## config.mk

```make
export PLATFORM = ihp-sg13g2
export DESIGN_NAME = info_bus_gen
export DESIGN_NICKNAME = d
export VERILOG_FILES = /design/src/rtl/climber_pkg.sv /design/src/rtl/grab_debounce.sv /design/src/rtl/info_bus_gen.sv
export SDC_FILE = /design/constraint.sdc
export NUM_CORES = 1
export LEC_CHECK = 0
export ABC_AREA = 1
export BUFFER_PORTS_ARGS = -buffer_cell sg13g2_buf_2
export CORE_UTILIZATION = 35
export DETAILED_ROUTE_END_ITERATION = 16
export GPL_TIMING_DRIVEN = 0
export PLACE_DENSITY = 0.64
export SLEW_MARGIN = 10
export SYNTH_ARGS = -nofsm -noshare
export SYNTH_HDL_FRONTEND = slang
export SYNTH_HIERARCHICAL = 1
export SYNTH_SLANG_ARGS = --single-unit
```

## constraint.sdc

```tcl
create_clock -name clockin -period 3.6 [get_ports clockin]
set_input_delay 0.36 -clock clockin [delete_from_list [all_inputs] [get_ports clockin]]
set_output_delay 0.36 -clock clockin [all_outputs]
set_load 0.01 [all_outputs]
```

## src/rtl/climber_pkg.sv

```systemverilog
// Shared definitions for the climber video pipeline: XVGA timing defaults,
// info bus layout and tracker clamp limits.
package climber_pkg;

  localparam int H_ACTIVE_DEF = 1024;
  localparam int H_FP_DEF     = 24;
  localparam int H_SYNC_DEF   = 136;
  localparam int H_BP_DEF     = 160;
  localparam int V_ACTIVE_DEF = 768;
  localparam int V_FP_DEF     = 3;
  localparam int V_SYNC_DEF   = 6;
  localparam int V_BP_DEF     = 29;
  localparam int DEBOUNCE_DEF = 650000;

  localparam int X_W    = 11;
  localparam int Y_W    = 10;
  localparam int INFO_W = 69;

  localparam logic [X_W-1:0] X_MAX = 11'd1023;
  localparam logic [Y_W-1:0] Y_MAX = 10'd767;

  // Field order is the bus layout, MSB first.
  typedef struct packed {
    logic           rst;
    logic [X_W-1:0] hcount;
    logic [Y_W-1:0] vcount;
    logic           hsync;
    logic           vsync;
    logic           blank;
    logic [X_W-1:0] hand1x;
    logic [Y_W-1:0] hand1y;
    logic [X_W-1:0] hand2x;
    logic [Y_W-1:0] hand2y;
    logic           grab2;
    logic           grab1;
  } info_bus_t;

  localparam info_bus_t BUS_RESET = info_bus_t'({1'b1, 21'd0, 2'b11, 1'b0, 42'd0, 2'b00});

  function automatic logic [X_W-1:0] clamp_x(input logic [X_W-1:0] x);
    return (x > X_MAX) ? X_MAX : x;
  endfunction

  function automatic logic [Y_W-1:0] clamp_y(input logic [Y_W-1:0] y);
    return (y > Y_MAX) ? Y_MAX : y;
  endfunction

endpackage

```

## src/rtl/grab_debounce.sv

```systemverilog
// Glove button conditioner: two-flop synchronizer followed by a stability
// counter; the accepted level only changes after a long enough stable run.
module grab_debounce #(
  parameter int DEBOUNCE_CYCLES = 650000
) (
  input  logic clockin,
  input  logic reset_n,
  input  logic raw,
  output logic accepted,
  output logic accept_now
);

  localparam int CNT_W = (DEBOUNCE_CYCLES > 1) ? $clog2(DEBOUNCE_CYCLES) : 1;
  localparam logic [CNT_W-1:0] CNT_LAST = CNT_W'(DEBOUNCE_CYCLES - 1);

  logic             sync1;
  logic             sync2;
  logic [CNT_W-1:0] cnt;
  logic [CNT_W-1:0] cnt_nxt;

  // accept_now marks the edge on which accepted flips to the synced level.
  always_comb begin
    cnt_nxt    = '0;
    accept_now = 1'b0;
    if (sync2 != accepted) begin
      if (cnt == CNT_LAST) accept_now = 1'b1;
      else                 cnt_nxt    = cnt + 1'b1;
    end
  end

  always_ff @(posedge clockin or negedge reset_n) begin
    if (!reset_n) begin
      sync1    <= 1'b0;
      sync2    <= 1'b0;
      cnt      <= '0;
      accepted <= 1'b0;
    end else begin
      sync1    <= raw;
      sync2    <= sync1;
      cnt      <= cnt_nxt;
      accepted <= accepted ^ accept_now;
    end
  end

endmodule

```

## src/rtl/info_bus_gen.sv

```systemverilog
// Pipeline head: XVGA timing counters, per-frame tracker/grab sampling and
// packing of the registered 69-bit info bus.
module info_bus_gen
  import climber_pkg::*;
#(
  parameter int H_ACTIVE        = H_ACTIVE_DEF,
  parameter int H_FP            = H_FP_DEF,
  parameter int H_SYNC          = H_SYNC_DEF,
  parameter int H_BP            = H_BP_DEF,
  parameter int V_ACTIVE        = V_ACTIVE_DEF,
  parameter int V_FP            = V_FP_DEF,
  parameter int V_SYNC          = V_SYNC_DEF,
  parameter int V_BP            = V_BP_DEF,
  parameter int DEBOUNCE_CYCLES = DEBOUNCE_DEF
) (
  input  logic              clockin,
  input  logic              reset_n,
  input  logic [X_W-1:0]    hand1x_in,
  input  logic [Y_W-1:0]    hand1y_in,
  input  logic [X_W-1:0]    hand2x_in,
  input  logic [Y_W-1:0]    hand2y_in,
  input  logic              grab1_raw,
  input  logic              grab2_raw,
  output logic [INFO_W-1:0] infout,
  output logic              existsout,
  output logic              clockout
);

  localparam logic [X_W-1:0] H_LAST   = X_W'(H_ACTIVE + H_FP + H_SYNC + H_BP - 1);
  localparam logic [X_W-1:0] H_VIS    = X_W'(H_ACTIVE);
  localparam logic [X_W-1:0] HS_FIRST = X_W'(H_ACTIVE + H_FP);
  localparam logic [X_W-1:0] HS_LAST  = X_W'(H_ACTIVE + H_FP + H_SYNC - 1);
  localparam logic [Y_W-1:0] V_LAST   = Y_W'(V_ACTIVE + V_FP + V_SYNC + V_BP - 1);
  localparam logic [Y_W-1:0] V_VIS    = Y_W'(V_ACTIVE);
  localparam logic [Y_W-1:0] VS_FIRST = Y_W'(V_ACTIVE + V_FP);
  localparam logic [Y_W-1:0] VS_LAST  = Y_W'(V_ACTIVE + V_FP + V_SYNC - 1);

  info_bus_t      bus_q;
  info_bus_t      bus_d;
  logic           g1_acc, g1_take;
  logic           g2_acc, g2_take;
  logic           h_wrap;
  logic           frame_start;
  logic [X_W-1:0] h_nxt;
  logic [Y_W-1:0] v_nxt;

  grab_debounce #(.DEBOUNCE_CYCLES(DEBOUNCE_CYCLES)) u_grab1 (
    .clockin    (clockin),
    .reset_n    (reset_n),
    .raw        (grab1_raw),
    .accepted   (g1_acc),
    .accept_now (g1_take)
  );

  grab_debounce #(.DEBOUNCE_CYCLES(DEBOUNCE_CYCLES)) u_grab2 (
    .clockin    (clockin),
    .reset_n    (reset_n),
    .raw        (grab2_raw),
    .accepted   (g2_acc),
    .accept_now (g2_take)
  );

  assign h_wrap      = (bus_q.hcount == H_LAST);
  assign frame_start = h_wrap && (bus_q.vcount == V_LAST);

  // Sync and blank are decoded from the next counts so they land in the
  // same bus word as the counts they describe.
  always_comb begin
    h_nxt = h_wrap ? '0 : bus_q.hcount + 1'b1;
    v_nxt = bus_q.vcount;
    if (h_wrap) v_nxt = (bus_q.vcount == V_LAST) ? '0 : bus_q.vcount + 1'b1;

    bus_d        = bus_q;
    bus_d.hcount = h_nxt;
    bus_d.vcount = v_nxt;
    bus_d.hsync  = !((h_nxt >= HS_FIRST) && (h_nxt <= HS_LAST));
    bus_d.vsync  = !((v_nxt >= VS_FIRST) && (v_nxt <= VS_LAST));
    bus_d.blank  = (h_nxt >= H_VIS) || (v_nxt >= V_VIS);

    // A grab accepted on the frame-start edge already counts for this frame.
    if (frame_start) begin
      bus_d.rst    = 1'b0;
      bus_d.hand1x = clamp_x(hand1x_in);
      bus_d.hand1y = clamp_y(hand1y_in);
      bus_d.hand2x = clamp_x(hand2x_in);
      bus_d.hand2y = clamp_y(hand2y_in);
      bus_d.grab1  = g1_acc ^ g1_take;
      bus_d.grab2  = g2_acc ^ g2_take;
    end
  end

  always_ff @(posedge clockin or negedge reset_n) begin
    if (!reset_n) bus_q <= BUS_RESET;
    else          bus_q <= bus_d;
  end

  assign infout    = bus_q;
  assign existsout = 1'b0;
  assign clockout  = clockin;

endmodule

```

==> flow_metrics.env, run 1 <==
export IMPL_status="finished, violations left"
export IMPL_failed_checks="fanout limit"
export IMPL_synth_most_common_cell="dfrbpq_1"
export IMPL_cp_startpoint="clockin"
export IMPL_tritoncts="done"
export IMPL_netlist_area_mm2=0.00910
export IMPL_rrSetupSlack_ps=1690
export IMPL_finalInstanceArea_mm2=0.0121
export IMPL_portBuffers=111
export IMPL_ys_types=28
export IMPL_worstPathRequired_ps=3240
export IMPL_drive_above_1_share_pct=24.4
export IMPL_rsz0062_at_grt="no"
export IMPL_worst_path_stages=4
export IMPL_path_delay_family="buffers and inverters"
export IMPL_clk_pin_slew_ps=20
export IMPL_cpMostUsedCell="buf_8"
export IMPL_post_cts_repair_setup_buffers=0
export IMPL_rr_endpoint="infout[9]"
export IMPL_leakage_nw=928
export IMPL_place_area_mm2=0.0104
export IMPL_relSlewSlack_pct=89.6
export IMPL_fin_util_pct=47.2
export IMPL_drt_iter0_drc=182
export IMPL_worstPathCellList="buf_8 -> buf_8 -> buf_1 -> buf_2"
export IMPL_grt_max_degree=17
export IMPL_yosys_area_top_type="dfrbpq_1"
export IMPL_max_slew_worst_pin_slew_ps=261
export IMPL_slew_viol_final=0
export IMPL_grt_pass1_vias=4471
export IMPL_synthFlopType="dfrbpq_1"
export IMPL_yosys_top_cells_count="dfrbpq_1 (113), nor2_1 (92), nand2_1 (78)"
export IMPL_synth_xor_area_share_pct=1.75
export IMPL_r2r_start="infout[57]"
export IMPL_synth_avg_cell_area_um2=16.8
export IMPL_crit_slowest_cell="buf_2"
export IMPL_synthMuxAreaShare_pct=0.399
export IMPL_vias_per_cell=5.69
export IMPL_via_count=4305
export IMPL_ys_ff_latch=113
export IMPL_dieHeight_um=196
export IMPL_worst_slack_ps=1180
export IMPL_post_cts_resized=0
export IMPL_syn_to_final_growth_pct=32.5
export IMPL_finalHoldViolCount=0
export IMPL_synth_warnings=5
export IMPL_crit_path_end_kind="output pin"
export IMPL_routabilityCongestion=0.536
export IMPL_synthTopCellsByArea="dfrbpq_1 (61%), nor2_1 (7.3%), nand2_1 (6.2%), o21ai_1 (4.6%), inv_1 (3.7%)"
export IMPL_path_max_fanout=2
export IMPL_fin_worst_skew_ps=4.96
export IMPL_synthCells=541
export IMPL_synth_simple_area_share_pct=26.5
export IMPL_drt_first_pass_iters=4
export IMPL_criticalPathCategory="clk -> out"
export IMPL_antenna_found_initial=0
export IMPL_setup_worst_path_start_class="clock port"
export IMPL_synth_seq_area_share_pct=60.8
export IMPL_cap_viol_max_count=0
export IMPL_synth_comb_area_leader="simple AND/OR/NAND/NOR gates"
export IMPL_slowest_delay_ps=80
export IMPL_setup_viol=0
export IMPL_synth_top_area_share_pct=60.8
export IMPL_critPathBufInv=4
export IMPL_pre_cts_slack_ps=1320
export IMPL_ff2ff_path_depth=11
export IMPL_insertion_delay_ps=420
export IMPL_fp_dieW_um=196
export IMPL_min_path_type="in -> reg"
export IMPL_die_area_mm2=0.0385
export IMPL_hpwl_mm=14.7
export IMPL_setup_tns_ps=0
export IMPL_grt_ovfl_total=0
export IMPL_pin_count=117
export IMPL_rows=42
export IMPL_drv_fanout=1
export IMPL_start_util_pct=35.7
export IMPL_p_per_area_mw_per_mm2=300
export IMPL_drc_errors=0
export IMPL_synth_compound_area_share_pct=5.52
export IMPL_routed_wl_mm=19.2
export IMPL_wire_per_inst_um=25.3
export IMPL_hold_path_startpoint="hand2y_in[8]"
export IMPL_worstPathArrival_ps=2060
export IMPL_track_usage_pct=6.83
export IMPL_core_area_mm2=0.0255
export IMPL_grt_pass1_wl_mm=30.0
export IMPL_postRouteAntennaNets=0
export IMPL_fillers=1499
export IMPL_diodes=0
export IMPL_fin_nets=790
export IMPL_tap_cells=0
export IMPL_holdBufCountCts=2
export IMPL_endpoint="clockout"
export IMPL_vdd_ir_drop_max_v=0.00311
[layout by cell type, fill, tap and decap left out]
master / instances
dfrbpq_1: 113
buf_2: 111
nor2_1: 92
nand2_1: 78
inv_1: 77
buf_1: 48
o21ai_1: 46
nor3_1: 37
buf_8: 36
buf_16: 16
nand3_1: 15
nand4_1: 14
nor3_2: 9
a21oi_1: 8
and2_1: 8
nor2b_1: 6
xnor2_1: 6
nand2_2: 5
nor4_1: 5
xor2_1: 5
nor2b_2: 4
tielo: 3
dlygate4sd3_1: 2
and3_1: 2
and4_1: 2
nand2b_2: 2
mux2_1: 2
a21o_1: 1
nand3b_1: 1
nand2b_1: 1
buf_4: 1
nor2_2: 1
[logic make-up (layout without fill, tap and decap cells)]
| group | count (synthesis) | count (layout) |
|---|---|---|
| AOI/OAI and AO/OA | 55 | 55 |
| xor gates and xnor gates | 11 | 11 |
| buffers and inverters | 77 | 291 |
| DFF | 113 | 113 |
| muxes | 2 | 2 |
| other | 1 | 3 |
| and+or+nand+nor | 282 | 282 |
[how the worst min path moves through the flow]
stage                          endpoint  slack, ps  depth (start not counted)
after floorplan           u_grab1/sync2        180                          0
after global placement    u_grab1/sync2        190                          0
after detailed placement  u_grab2/sync2        190                          0
after CTS                    infout[10]         90                          3
after global routing         infout[10]        100                          3
final                        infout[10]        120                          3
[state kept, by name (all words and copies together) (netlist names)]
register and cells:
u_grab2/accepted 1, u_grab1/sync1 1, u_grab1/accepted 1, u_grab2/cnt 20
u_grab1/sync2 1, u_grab2/sync1 1, u_grab2/sync2 1, u_grab1/cnt 20
infout 67
[layout make-up]
type                            count  area (um^2)  share of cell area (%)
Sequential cell                   113         5540                    45.9
Multi-Input combinational cell    350         3110                    25.8
Clock buffer                       53         1580                    13.1
Timing Repair Buffer              146         1280                    10.6
Inverter                           62          337                    2.80
Buffer                             15          116                   0.963
Clock inverter                     15         81.6                   0.677
Tie cell                            3         21.8                   0.181
[worst register-to-register path, stage by stage, from the launching register on]
cell and delay [ps]:
dfrbpq_1 220, nand2_2 90, nor3_2 160, nand3_1 230, nor3_2 120, buf_1 180, nand2_1 80, buf_4 90
buf_1 150, buf_1 140, buf_1 170, o21ai_1 130
[power breakdown]
group / internal, W / switching [W]
logic: 0.0000235 / 0.0000391
clock network: 0.00140 / 0.000523
registers: 0.00164 / 0.00000234
[layer usage]
metal | global-route usage, % | wire, um | vias up
Metal3 | 10.9 | 8430 | 84
Metal1 | - | - | 2263
Metal4 | 0 | 363 | 0
Metal5 | 0 | 0 | -
Metal2 | 17.1 | 10400 | 1958
[stage by stage]
stage / hold WS [ps] / total power (W) / instances
3_5_place_dp: 188 / 0.00173 / 688
6_report: 120 / 0.00362 / 757
2_1_floorplan: 184 / 0.00168 / 543
4_1_cts: 91.8 / 0.00365 / 757
3_3_place_gp: 186 / 0.00172 / 654
5_1_grt: 97.4 / 0.00373 / 757
(Power assumes the default switching activity.)
==> run 2: changes to the inputs <==
--- a/config.mk
+++ b/config.mk
@@ -10,7 +10,7 @@
 export CORE_UTILIZATION = 35
 export DETAILED_ROUTE_END_ITERATION = 16
 export GPL_TIMING_DRIVEN = 0
-export PLACE_DENSITY = 0.64
+export PLACE_DENSITY = 0.66
 export SLEW_MARGIN = 10
 export SYNTH_ARGS = -nofsm -noshare
 export SYNTH_HDL_FRONTEND = slang
==> constraint.sdc (replaced) <==
create_clock -name clockin -period 2.2 [get_ports clockin]
set_input_delay 0.22 -clock clockin [delete_from_list [all_inputs] [get_ports clockin]]
set_output_delay 0.22 -clock clockin [all_outputs]
set_load 0.01 [all_outputs]
==> run 2 against run 1 <==
Cell count increased by 4.8%. Largest power group unchanged. Non-clock buffer count increased by 36. Sequential power increased by 63%. Clock skew increased by 0.62 ps. The run still ends with fanout limit unresolved. Total power increased by 65%. Via count increased by 4.6%.
==> flow_metrics.env, run 2 (same netlist as run 1, synthesis figures left out) <==
export IMPL_dieHeight_um=196
export IMPL_insertion_delay_ps=420
export IMPL_vdd_ir_drop_max_v=0.00526
export IMPL_worst_slack_ps=190
export IMPL_fin_crit_sh_pct=91.3
export IMPL_setup_tns_ps=0
export IMPL_clockPowerShare_pct=52.7
export IMPL_rsz0062_at_grt="no"
export IMPL_antenna_found_initial=0
export IMPL_grt_pass1_wl_mm=30.3
export IMPL_fmax_mhz=498
export IMPL_cap_viol_max_count=0
export IMPL_track_usage_pct=6.85
export IMPL_final_common_cell="dfrbpq_1"
export IMPL_leakage_nw=909
export IMPL_switching_share_pct=15.6
export IMPL_core_area_mm2=0.0255
export IMPL_drive_above_1_share_pct=23.3
export IMPL_power_w=0.00597
export IMPL_worstPathRequired_ps=2490
export IMPL_status="finished, violations left"
export IMPL_largest_reg_flops=67
export IMPL_portBuffers=111
export IMPL_grt_ovfl_total=0
export IMPL_final_cell_mix="dfrbpq_1 (113), buf_2 (111), nor2_1 (92)"
export IMPL_vias_per_cell=5.68
export IMPL_die_area_mm2=0.0385
export IMPL_worstPathArrival_ps=2300
export IMPL_min_path_type="in -> reg"
export IMPL_final_cells=793
export IMPL_grt_max_degree=17
export IMPL_slew_viol_final=0
export IMPL_routabilityCongestion=0.528
export IMPL_tap_cells=0
export IMPL_drc_errors=0
export IMPL_post_route_min_period_ps=2010
export IMPL_fp_dieW_um=196
export IMPL_hpwl_mm=14.3
export IMPL_drv_fanout=1
export IMPL_routed_wl_mm=19.5
export IMPL_intPower_w=0.00503
export IMPL_pin_count=117
export IMPL_rows=42
export IMPL_post_cts_resized=0
export IMPL_grt_pass1_vias=4532
export IMPL_relSlewSlack_pct=89.4
export IMPL_setup_viol=0
export IMPL_drt_first_pass_iters=4
export IMPL_max_slew_worst_pin_slew_ps=267
export IMPL_postRouteAntennaNets=0
export IMPL_path_max_fanout=8
export IMPL_p_comb_share_pct=2.4
export IMPL_pre_cts_slack_ps=220
export IMPL_syn_to_final_growth_pct=38.9
export IMPL_setup_worst_path_start_class="flop"
export IMPL_failed_checks="fanout limit"
export IMPL_fin_nets=826
export IMPL_tritoncts="done"
export IMPL_crit_path_end_kind="flop"
export IMPL_wire_per_inst_um=24.6
export IMPL_via_count=4504
export IMPL_clk_pin_slew_ps=20
export IMPL_p_switching_w=0.000931
export IMPL_drt_iter0_drc=170
export IMPL_p_per_area_mw_per_mm2=472
export IMPL_finalHoldViolCount=0
export IMPL_criticalPathCategory="reg -> reg"
export IMPL_fin_worst_skew_ps=5.57
export IMPL_p_seq_share_pct=45.0
export IMPL_start_util_pct=35.7
export IMPL_diodes=0
export IMPL_dp_cells=688
run 2: changes by cell type in the layout (fill, tap and decap cells not counted):
cell           change
dlygate4sd3_1     +36
run 2: final timing paths:
path	start	slack [ps]	end	cells past startpoint
setup / recovery	infout[57]	190	infout[1]	11
hold / removal	hand2y_in[2]	30	infout[4]	3
setup reg to reg	infout[57]	190	infout[1]	11
hold reg to reg	u_grab1/sync1	190	u_grab1/sync2	0
max in group asynchronous	reset_n	1260	infout[33]	5
min in group asynchronous	reset_n	140	u_grab1/cnt[6]	2
run 2: cell type report:
class / count / area (um^2)
fill: 1419 / 12900
sequential: 113 / 5540
multi-input combinational: 350 / 3110
timing repair buffer: 182 / 1870
clock buffer: 53 / 1580
inverter: 62 / 337
buffer: 15 / 116
clock inverter: 15 / 81.6
tie: 3 / 21.8
run 2: metal layers:
metal / share of wire (%) / vias up / GRT usage, % / routed length [um]
Metal1: - / 2352 / - / -
Metal2: 54 / 2056 / 17.1 / 10500
Metal3: 44 / 96 / 11.0 / 8490
Metal4: 2.4 / 0 / 0 / 467
Metal5: 0 / - / 0 / 0
run 2: power groups by stage:
stage                     clock (W)  sequential [W]  combinational (W)
final                       0.00314         0.00268           0.000141
after global routing        0.00330         0.00268           0.000155
after CTS                   0.00318         0.00268           0.000141
after detailed placement  0.0000225         0.00270           0.000100
after global placement    0.0000225         0.00271          0.0000864
after floorplan           0.0000119         0.00270          0.0000297
run 2: stage by stage:
step | cell area (um^2) | utilization [%] | hold slack [ps]
floorplan | 9120 | - | 184
global placement | 10100 | 39.7 | 187
detailed placement | 10400 | 40.6 | 184
CTS | 12600 | 49.5 | 1.51
global route | 12600 | 49.5 | 3.96
finish | 12600 | 49.5 | 25.6
run 2: repair_timing:
| item | in CTS | in global routing |
|---|---|---|
| endpoints found under the setup margin | 0 | 0 |
| hold buffers | 37 | 1 |
| setup buffers | 0 | 0 |
| endpoints found under the hold margin | 36 | 1 |
run 2: worst max-delay path: stages (launching register included):
cell	delay [ps]
dfrbpq_1	220
nand2_2	90
nor3_2	140
nand3_1	240
nor3_2	140
buf_1	190
nand2_1	90
buf_4	100
buf_1	160
buf_1	160
buf_1	220
o21ai_1	130
